## src/rtl/pipelined_cla_adder.sv

```systemverilog
// pipelined_cla_adder: WIDTH-bit add/sub built from 4-bit CLA groups, one group resolved per
// pipeline stage, with a valid/ready handshake and a single global stall.
module pipelined_cla_adder #(
    parameter int WIDTH = 16
) (
    input  logic             clk,
    input  logic             rst_n,
    input  logic             in_valid,
    output logic             in_ready,
    input  logic [WIDTH-1:0] A,
    input  logic [WIDTH-1:0] B,
    input  logic             Cin,
    input  logic             sub,
    output logic             out_valid,
    input  logic             out_ready,
    output logic [WIDTH-1:0] Sum,
    output logic             Cout,
    output logic             ovf,
    output logic             zero
);
    localparam int NGRP = WIDTH / 4;

    // x carries resolved sum bits below the current group and untouched A bits above it;
    // y carries the effective addend (B or ~B), so the mode is baked into the data at entry.
    logic [WIDTH-1:0] x_q [NGRP];
    logic [WIDTH-1:0] y_q [NGRP];
    logic [WIDTH-1:0] x_d [NGRP];
    logic [WIDTH-1:0] y_d [NGRP];
    logic [NGRP-1:0]  c_q, c_d, v_q, v_d;
    logic [WIDTH-1:0] xi, yi;
    logic             ci;
    logic [3:0]       g, p;
    logic [4:0]       c;
    logic             ovf_d, zero_d, ovf_q, zero_q, adv;

    assign adv       = !out_valid || out_ready;
    assign in_ready  = rst_n && adv;
    assign out_valid = v_q[NGRP-1];
    assign Sum       = x_q[NGRP-1];
    assign Cout      = c_q[NGRP-1];
    assign ovf       = ovf_q;
    assign zero      = zero_q;

    always_comb begin
        x_d = x_q;
        y_d = y_q;
        c_d = c_q;
        v_d = v_q;
        xi  = '0;
        yi  = '0;
        ci  = 1'b0;
        g   = '0;
        p   = '0;
        c   = '0;
        for (int k = 0; k < NGRP; k++) begin
            xi = (k == 0) ? A : x_q[(k == 0) ? 0 : k - 1];
            yi = (k == 0) ? (sub ? ~B : B) : y_q[(k == 0) ? 0 : k - 1];
            ci = (k == 0) ? (sub | Cin) : c_q[(k == 0) ? 0 : k - 1];
            v_d[k] = (k == 0) ? in_valid : v_q[(k == 0) ? 0 : k - 1];
            g = xi[4*k +: 4] & yi[4*k +: 4];
            p = xi[4*k +: 4] ^ yi[4*k +: 4];
            c[0] = ci;
            c[1] = g[0] | (p[0] & ci);
            c[2] = g[1] | (p[1] & g[0]) | (p[1] & p[0] & ci);
            c[3] = g[2] | (p[2] & g[1]) | (p[2] & p[1] & g[0]) | (p[2] & p[1] & p[0] & ci);
            c[4] = g[3] | (p[3] & g[2]) | (p[3] & p[2] & g[1]) | (p[3] & p[2] & p[1] & g[0])
                 | (p[3] & p[2] & p[1] & p[0] & ci);
            x_d[k] = xi;
            x_d[k][4*k +: 4] = p ^ c[3:0];
            y_d[k] = yi;
            c_d[k] = c[4];
        end
        // xi/yi still hold the last stage's inputs, whose MSBs are the original operand signs
        ovf_d  = (xi[WIDTH-1] == yi[WIDTH-1]) && (x_d[NGRP-1][WIDTH-1] != xi[WIDTH-1]);
        zero_d = ~|x_d[NGRP-1];
    end

    always_ff @(posedge clk or negedge rst_n) begin
        if (!rst_n) begin
            x_q    <= '{default: '0};
            y_q    <= '{default: '0};
            c_q    <= '0;
            v_q    <= '0;
            ovf_q  <= 1'b0;
            zero_q <= 1'b0;
        end else if (adv) begin
            x_q    <= x_d;
            y_q    <= y_d;
            c_q    <= c_d;
            v_q    <= v_d;
            ovf_q  <= ovf_d;
            zero_q <= zero_d;
        end
    end
endmodule

```

## config.mk

```make
export PLATFORM = asap7
export DESIGN_NAME = pipelined_cla_adder
export DESIGN_NICKNAME = d
export VERILOG_FILES = /design/src/rtl/pipelined_cla_adder.sv
export SDC_FILE = /design/constraint.sdc
export NUM_CORES = 1
export LEC_CHECK = 0
export BUFFER_PORTS_ARGS = -buffer_cell BUFx2_ASAP7_75t_R
export CORE_AREA = 1 1 13.1 12.1
export CORNER = BC
export CTS_CLUSTER_SIZE = 20
export DETAILED_ROUTE_END_ITERATION = 6
export DIE_AREA = 0 0 14.1 13.1
export PLACE_DENSITY = 0.76
export REMOVE_ABC_BUFFERS = 1
export SLEW_MARGIN = 20
export SYNTH_ARGS = -nofsm -noshare
export SYNTH_HDL_FRONTEND = slang
export SYNTH_SLANG_ARGS = --single-unit
```

## constraint.sdc

```tcl
# times in ps, capacitances in fF
create_clock -name clk -period 290 [get_ports clk]
set_input_delay 14.5 -clock clk [delete_from_list [all_inputs] [get_ports clk]]
set_output_delay 14.5 -clock clk [all_outputs]
set_load 5 [all_outputs]
```

Word-level counts from Yosys, hierarchy flattened. Cells that the tools add are included.

Input bits: 38. Flip-flop bits (word level): 122.

Eq/ne operators: 2. Bitwise operators: 118. Reduce and logical (&&, ||, !) cells: 6. Multiplexer cells: 1.

Operators with widths (count): 1-bit AND (64); 1-bit OR (41); 4-bit XOR (8); 4-bit AND (4); 16-bit two-way mux (1); 16-bit inverter (1); 16-bit OR reduction (1); 1-bit logical AND (2); 1-bit logical NOT (2); 1-bit equality test (1); 1-bit logical OR (1); 1-bit inequality test (1).

Longest topological paths before layout. Gate-level depths: netlist of the first run.

Depth after elaboration: 8. Depth in mapped cells: 9. Depth with buffers taken out: 9.

Least setup slack after synthesis of the first run. OpenSTA, ideal clock, no wires.

Path type: reg-to-reg. From: reg x_q (netlist bit xi[12]). To: reg zero_q (netlist: zero). Arrival: 236.4 ps. Stages on the path, launching flop included: 10. Period minus slack after synthesis: 251.0 ps. Path buffers: 0. Required time: 275.3 ps. Library setup time: 14.7 ps. Slack: 39.0 ps. Path through: DFFASRHQNx1 INVx1 FAx1 MAJx2 MAJx2 INVx1 FAx1 AND4x1 AND5x1 AO21x2.

Word-level cells in the longest chain between the ends: 7. Elaborated cells on any way between the ends: 17.

Ends and longest elaborated chain: start: declaration (RTL line 25) `logic [WIDTH-1:0] x_q [NGRP];`; start signal: assignment (RTL line 80) `x_q <= '{default: '0};`; start signal: assignment (RTL line 87) `x_q <= x_d;`; 4-bit AND / 4-bit XOR (equally long branches) (RTL line 60, 61); 1-bit AND (on tied branches) (RTL line 64, 65); 1-bit OR (tied with other cells) (RTL line 64) `c[2] = g[1] | (p[1] & g[0]) | (p[1] & p[0] & ci);`; 1-bit OR (on tied branches) (RTL line 64, 65); 4-bit XOR * (RTL line 69) `x_d[k][4*k +: 4] = p ^ c[3:0];`; 16-bit OR reduction * (RTL line 75) `zero_d = ~|x_d[NGRP-1];`; 1-bit logical NOT * (RTL line 75); end signal: assignment (RTL line 92) `zero_q <= zero_d;`; end: declaration (RTL line 34) `logic ovf_d, zero_d, ovf_q, zero_q, adv;`.

Every way passes the cells marked *; elsewhere a longest branch is shown, timed or not. A chain may end at the register's enable or synchronous reset.

Worst setup path in the final report of the first run. Ends and elaborated chain as after synthesis.

==> results.yml, run 1 <==
run_status:
  run_status: "finished, final reports clean"
floorplanning:
  ios: 59
  row_count: 40
  design.core.area_sq_um: 130
  start_util: 0.544
  die_w_um: 14.1
  die_h_um: 13.1
  dieArea_sq_um: 185
critical_path:
  end_kind: "register"
  r2r_end: "zero"
  crit_start: "xi[12]"
  crit_path_start_kind: "register"
  required_ps: 325
  r2r_cells: 9
  rr_startpoint: "xi[12]"
  cp_data_arrival_time_ps: 299
  cp_max_fo: 3
  critPathKind: "reg -> reg"
  r2r_slack_ps: 26
global_routing:
  grt_pass1_vias: 4095
  grt_pass1_wl_um: 1850
  overflow: 0
  busiest_layer: "M2"
  grt_use_m4: 0.0219
  grt.total_usage: 0.0788
  grt_max_degree: 64
  m2_usage: 0.176
  grtUsagem3: 0.159
sta:
  tns_ps: 0
  setup_violations: 0
  rsz0062_at_grt: "no"
  whs_ps: 3.51
  finalCritPeriodShare: 0.909
  hold_viol: 0
  max_slew_margin: 0.660
  clock.fmax_ghz: 3.79
  maxSlewViolCount: 0
  worst_slew_pin_slew_ps: 109
  post-route-min-period_ps: 264
  skew_ps: 3.49
detailed_routing:
  dr.pass1.iters: 3
  wl_um: 1110
  drtIter0Drc: 172
  ant_nets: 0
  post_drt_wl_per_cell_um: 1.55
  drc: 0
  vias: 4233
  via_per_inst: 5.93
hold_path:
  worstHoldEndpoint: "x_d[44]"
  holdPathStages: 4
  holdCritStartpoint: "A[12]"
  hold_class: "in -> reg"
placed_design:
  portBuffers: 58
  routabilityCongestion: 0.540
  hpwlAfterDp_um: 739
  dpl_cell_area_sq_um: 78.7
  dp.cells: 642
logic_synthesis:
  synth.distinct_cells: 30
  syn_area_sq_um: 70.8
  ys_seq_elements: 98
  yosys_warnings: 1
  synth_cells: 440
  ys_seq_area_frac: 0.525
  syn_area_per_cell_sq_um: 0.161
final_layout:
  nFillCells: 691
  fin_cells: 714
  fin_nets: 679
  final_common_cell: "BUFx2"
  fin_area_sq_um: 84.5
  drive_gt1_frac: 0.377
  area_growth_pct: 19.4
  n_antenna_cell: 0
  final_cell_mix: "BUFx2, DFFASRHQNx1, TIEHIx1, INVx1, AND2x2"
power:
  ir_drop_mv: 8.62
  power_density_nw_per_um2: 27800
  p_leak_nw: 39.7
clock_tree:
  clockBufferDepth: 2
  root_buffer: "BUFx4"
  cts_setup_buffers: 0
  cts_tree: "done"
  cts.sink_count: 98
  cts_buffers: 9
  h-tree-depth: 3
  clk_latency_ps: 49
  clk_pin_slew_ps: 21
  cts_resized: 0
job:
  cap_violations: 0
==> worst max-delay path, stage by stage, from the launching register on <==
cell	delay, ps
DFFASRHQNx1	41
INVx1	14
FAx1	26
MAJx2	26
MAJx2	23
INVx1	10
FAx1	42
AND4x1	25
AND5x1	29
AO21x2	13
==> final cells by class <==
type	count	area, sq um	area share
tie cells	98	4.29	0.0507
clock buffers	13	1.47	0.0174
repair buffers	120	9.30	0.110
multi-input cells	256	27.7	0.328
well taps	80	2.33	0.0276
clock inverters	3	0.262	0.00310
flip-flops and latches	98	37.1	0.439
inverters	46	2.01	0.0238
==> worst max-delay path by stage <==
stage	endpoint	cells past startpoint
3_3_place_gp	zero	9
4_1_cts	zero	9
2_1_floorplan	zero	4
5_1_grt	zero	9
6_report	zero	9
3_5_place_dp	zero	9
==> cell usage after synthesis, drive strengths merged <==
| cell | instances | area share |
|---|---|---|
| FA | 12 | 0.035 |
| OR2 | 1 | 0.0012 |
| OR3 | 1 | 0.0012 |
| AND2 | 42 | 0.052 |
| BUF | 39 | 0.055 |
| XNOR2 | 10 | 0.023 |
| OA22 | 2 | 0.0041 |
| AND5 | 1 | 0.0016 |
| AND4 | 3 | 0.0043 |
| OA211 | 1 | 0.0016 |
| AND3 | 1 | 0.0012 |
| AO21 | 37 | 0.046 |
| OAI21 | 2 | 0.0033 |
| OA21 | 26 | 0.037 |
| NOR3 | 1 | 0.0023 |
| AO22 | 1 | 0.0019 |
| AO32 | 1 | 0.0016 |
| AOI21 | 37 | 0.061 |
| DFFASRHQN | 98 | 0.52 |
| MAJ | 6 | 0.011 |
| TIEHI | 1 | 0.00062 |
| NAND2 | 25 | 0.031 |
| NOR2 | 32 | 0.040 |
| XOR2 | 14 | 0.032 |
| INV | 46 | 0.028 |
==> cell families (layout without fill, tap and decap cells) <==
| logic type | after synthesis | after routing | share of synthesized area |
|---|---|---|---|
| buf+inv | 85 | 182 | 0.0832 |
| simple gates | 107 | 107 | 0.134 |
| other cells | 1 | 98 | 0.000618 |
| fa+ha+maj | 18 | 18 | 0.0457 |
| xor+xnor | 24 | 24 | 0.0544 |
| flops | 98 | 98 | 0.525 |
| compound gates | 107 | 107 | 0.157 |
==> registers in the layout, indices dropped and copies added (netlist names) <==
register,count
Sum,16
c_q,4
ovf,1
v_q,4
x_d,24
x_q,8
xi,16
y_d,20
yi,4
zero,1
==> metrics by stage <==
step	power (mW)	setup WS, ps	util
2_1_floorplan	1.91	-52.8	-
5_1_grt	2.44	14.2	0.650
6_report	2.35	26.3	0.650
3_5_place_dp	2.05	30.2	0.605
4_1_cts	2.36	25.8	0.649
3_3_place_gp	2.03	34.9	0.605
==> repair_timing <==
action,CTS,global route
hold buffers,54,2
hold endpoints to repair,63,2
endpoints found under the setup margin,0,0
==> metal layers <==
layer	share of wire	wire length (um)
M7	0	0
M6	0	0
M5	0.040	44
M4	0.071	79
M3	0.51	560
M2	0.38	423
==> report_power, final <==
group / switching (mW) / internal, mW / leakage (nW) / total (mW)
Combinational: 0.533 / 0.522 / 26.7 / 1.06
Sequential: 0.170 / 0.829 / 11.7 / 0.999
Clock: 0.169 / 0.128 / 1.35 / 0.297
Total: 0.871 / 1.48 / 39.7 / 2.35
Power figures use the tool's default switching activity.
==> run 2: changes to the inputs <==
- BUFFER_PORTS_ARGS: -buffer_cell BUFx2_ASAP7_75t_R -> -buffer_cell BUFx3_ASAP7_75t_R
==> results.yml, run 2 (same netlist as run 1, synthesis figures left out) <==
clock_tree:
  clockBufferDepth: 2
  cts_tree: "done"
  cts.sink_count: 98
  h-tree-depth: 3
  clk_pin_slew_ps: 21
  cts_buffers: 9
  root_buffer: "BUFx4"
  clk_latency_ps: 50
  cts_resized: 0
sta:
  tns_ps: 0
  setup_ws_ps: 25.3
  post-route-min-period_ps: 265
  worst_slew_pin_slew_ps: 128
  skew_ps: 3.58
  maxSlewViolCount: 0
  whs_ps: 1.93
  clock.fmax_ghz: 3.78
  setup_violations: 0
  hold_viol: 0
  max_slew_margin: 0.600
  rsz0062_at_grt: "no"
  finalCritPeriodShare: 0.913
critical_path:
  rr_startpoint: "xi[12]"
  r2r_end: "zero"
  end_kind: "register"
  r2r_cells: 9
  crit_path_start_kind: "register"
  cp_data_arrival_time_ps: 300
  critPathKind: "reg -> reg"
  required_ps: 325
  cp_max_fo: 3
  r2r_slack_ps: 25
floorplanning:
  design.core.area_sq_um: 130
  dieArea_sq_um: 185
  row_count: 40
  die_w_um: 14.1
  start_util: 0.544
  ios: 59
  die_h_um: 13.1
final_layout:
  fin_area_sq_um: 85.7
  drive_gt1_frac: 0.377
  largest_reg_flops: 24
  fin_nets: 679
  area_growth_pct: 21.1
  final_cell_mix: "DFFASRHQNx1, TIEHIx1, BUFx3, BUFx2, INVx1"
  n_antenna_cell: 0
power:
  p_leak_nw: 41.4
  power.total_mw: 2.42
  p_int_mw: 1.54
  combPwrFrac: 0.447
  p_sw_mw: 0.874
  switching_share: 0.361
  power_density_nw_per_um2: 28200
  clkPwrFrac: 0.139
  p_seq_frac: 0.414
  ir_drop_mv: 9.66
hold_path:
  holdCritStartpoint: "B[4]"
  hold_class: "in -> reg"
  worstHoldEndpoint: "y_d[36]"
  holdPathStages: 4
detailed_routing:
  drc: 0
  routed-wl-m3_um: 550
  wl_um: 1070
  wl_m2_um: 391
  dr.pass1.iters: 3
  drtIter0Drc: 83
  ant_nets: 0
  via_per_inst: 5.91
  vias: 4218
  wl_m4_um: 82
  post_drt_wl_per_cell_um: 1.50
global_routing:
  overflow: 0
  grt_max_degree: 65
  grt.total_usage: 0.0776
  grt_pass1_vias: 4148
  grt_pass1_wl_um: 1850
placed_design:
  routabilityCongestion: 0.529
  post-place-ws_ps: 30.0
  dpl_cell_area_sq_um: 79.5
  hpwlAfterDp_um: 707
  portBuffers: 58
job:
  cap_violations: 0
run_status:
  run_status: "finished, final reports clean"
[run 2: cell types whose count changed in the layout (fill, tap and decap cells not counted), sizes merged]
| cell | previous run | this run |
|---|---|---|
| INV | 49 | 48 |
| BUF | 133 | 134 |
[run 2: routing by layer]
metal  share of wire  GRT usage  vias up
M1                 -          -     1624
M2              0.37      0.173     2361
M3              0.51      0.157      191
M4             0.077     0.0215       42
M5             0.040     0.0312        0
M6                 0          0        0
M7                 0          0        -
[run 2: power by group through the flow]
stage / sequential [mW] / combinational (mW) / clock, mW
floorplan: 0.997 / 0.915 / 0
CTS: 1.00 / 1.09 / 0.340
global route: 1.01 / 1.13 / 0.354
finish: 1.00 / 1.08 / 0.336
global placement: 1.01 / 1.04 / 0
detailed placement: 1.02 / 1.05 / 0
[run 2: worst max-delay path by stage]
stage / start / endpoint / slack [ps] / cells after the start
finish: xi[12] / zero / 25 / 9
global route: xi[12] / zero / 18 / 9
CTS: xi[12] / zero / 25 / 9
detailed placement: xi[12] / zero / 30 / 9
global placement: xi[12] / zero / 35 / 9
floorplan: v_q[3] / zero / -53 / 4
[run 2: what timing repair did]
item / CTS / global route
endpoints found under the hold margin: 62 / 3
setup buffers: 0 / 0
hold buffers: 56 / 1
[run 2: area by class of cell]
type	instances	area (sq um)
clock buffer	14	1.87
clock inverter	2	0.175
fill	692	44.4
inverter	46	2.01
multi-input combinational	256	27.7
sequential	98	37.1
tap	80	2.33
tie	98	4.29
timing repair buffer	120	10.1
[run 2: through the flow]
step | util | std cells
2_1_floorplan | - | 498
3_3_place_gp | 0.611 | 641
3_5_place_dp | 0.611 | 641
4_1_cts | 0.658 | 713
5_1_grt | 0.659 | 714
6_report | 0.659 | 714
[run 2: worst max-delay path, stage by stage (launching register included)]
cell and delay [ps]:
DFFASRHQNx1 41, INVx1 14, FAx1 26, MAJx2 26, MAJx2 23, INVx1 11
FAx1 44, AND4x1 25, AND5x1 29, AO21x2 13
==> run 3: changes to the inputs <==
- CORE_AREA: 1 1 13.1 12.1 -> 1 1 15.8 10.1
- DIE_AREA: 0 0 14.1 13.1 -> 0 0 16.8 11.1
==> results.yml, run 3 (same netlist as run 1, synthesis figures left out) <==
final_layout:
  largest_reg_flops: 24
  fin_util: 0.648
  fin_nets: 679
  regArea_sq_um: 37.1
  multi_input_area_sq_um: 27.7
  area_growth_pct: 20.2
  n_antenna_cell: 0
  drive_gt1_frac: 0.377
  nFillCells: 675
  fin_cells: 700
  final_cell_mix: "DFFASRHQNx1, TIEHIx1, BUFx3, BUFx2, INVx1"
global_routing:
  grt_pass1_wl_um: 1910
  grt_max_degree: 50
  grt_pass1_vias: 4198
  overflow: 0
  grt.total_usage: 0.0767
sta:
  max_slew_margin: 0.639
  skew_ps: 2.99
  clock.fmax_ghz: 3.75
  setup_ws_ps: 23.3
  worst_slew_pin_slew_ps: 115
  rsz0062_at_grt: "no"
  setup_violations: 0
  finalCritPeriodShare: 0.920
  hold_viol: 0
  post-route-min-period_ps: 267
  whs_ps: 0.865
  maxSlewViolCount: 0
clock_tree:
  cts_buffers: 9
  holdBufCountCts: 55
  h-tree-depth: 3
  clk_latency_ps: 48
  clk_pin_slew_ps: 21
  cts_tree: "done"
  clockBufferDepth: 2
  cts_setup_buffers: 0
  cts_resized: 0
  cts.sink_count: 98
  root_buffer: "BUFx4"
critical_path:
  crit_start: "xi[12]"
  critPathKind: "reg -> reg"
  end_kind: "register"
  crit_path_start_kind: "register"
  cp_max_fo: 3
  rr_startpoint: "xi[12]"
  required_ps: 325
  cp_data_arrival_time_ps: 301
detailed_routing:
  ant_nets: 0
  drtIter0Drc: 146
  via_per_inst: 6.08
  routed-wl-m3_um: 514
  drc: 0
  wl_m4_um: 99
  post_drt_wl_per_cell_um: 1.55
  vias: 4255
  wl_um: 1090
  dr.pass1.iters: 3
  wl_m2_um: 441
placed_design:
  post-place-ws_ps: 29.4
  routabilityCongestion: 0.545
  dp.cells: 627
  hpwlAfterDp_um: 752
  portBuffers: 58
floorplanning:
  design.core.area_sq_um: 131
  die_h_um: 11.1
  start_util: 0.539
  row_count: 33
  ios: 59
  dieArea_sq_um: 186
  die_w_um: 16.8
run_status:
  run_status: "finished, final reports clean"
hold_path:
  hold_class: "in -> reg"
  holdCritStartpoint: "A[9]"
job:
  cap_violations: 0
power:
  p_seq_frac: 0.413
  p_int_mw: 1.55
  clkPwrFrac: 0.143
  combPwrFrac: 0.444
  power.total_mw: 2.43
  switching_share: 0.362
  ir_drop_mv: 7.47
  p_sw_mw: 0.880
  p_leak_nw: 41.1
  power_density_nw_per_um2: 28500
[run 3: cell count changes in the layout (fill, tap and decap cells not counted)]
cell | previous run | this run
BUFx8 | 1 | 2
BUFx6f | 2 | 3
BUFx2 | 58 | 57
INVx4 | 0 | 1
BUFx24 | 1 | 0
INVx5 | 1 | 0
[run 3: per-layer routing]
| layer | global-route usage | up-vias | share of wire |
|---|---|---|---|
| M2 | 0.189 | 2384 | 0.41 |
| M1 | - | 1626 | - |
| M5 | 0.0184 | 0 | 0.027 |
| M4 | 0.0234 | 36 | 0.091 |
| M7 | 0 | - | 0 |
| M6 | 0 | 0 | 0 |
| M3 | 0.146 | 209 | 0.47 |
[run 3: layout make-up]
class | instances | share of cell area
clock buffer | 14 | 0.0231
clock inverter | 2 | 0.00189
inverter | 46 | 0.0237
multi-input combinational | 256 | 0.326
sequential | 98 | 0.437
tap | 66 | 0.0226
tie | 98 | 0.0504
timing repair buffer | 120 | 0.116
[run 3: final timing paths]
kind                       endpoint  slack (ps)  cells after the start
setup reg to reg               zero          23                      9
hold reg to reg              xi[13]          36                      1
setup / recovery               zero          23                      9
hold / removal              x_d[41]         0.9                      4
max in group asynchronous   x_d[33]         209                      5
min in group asynchronous   Sum[11]           5                      4
[run 3: stage by stage]
stage,area (sq um),setup TNS [ps]
after floorplan,71.2,-686
after global placement,78.8,0
after detailed placement,78.8,0
after CTS,84.9,0
after global routing,85.1,0
final,85.1,0
[run 3: power by group through the flow]
stage	clock network [mW]	registers, mW	logic [mW]
after detailed placement	0	1.02	1.05
after CTS	0.348	1.00	1.08
after global placement	0	1.02	1.04
after global routing	0.362	1.02	1.13
after floorplan	0	0.997	0.915
final	0.346	1.00	1.08
[run 3: worst max-delay path, stage by stage, from the launching register on]
cell and delay, ps:
DFFASRHQNx1 41, INVx1 15, FAx1 27, MAJx2 26, MAJx2 23, INVx1 11
FAx1 42, AND4x1 25, AND5x1 29, AO21x2 13
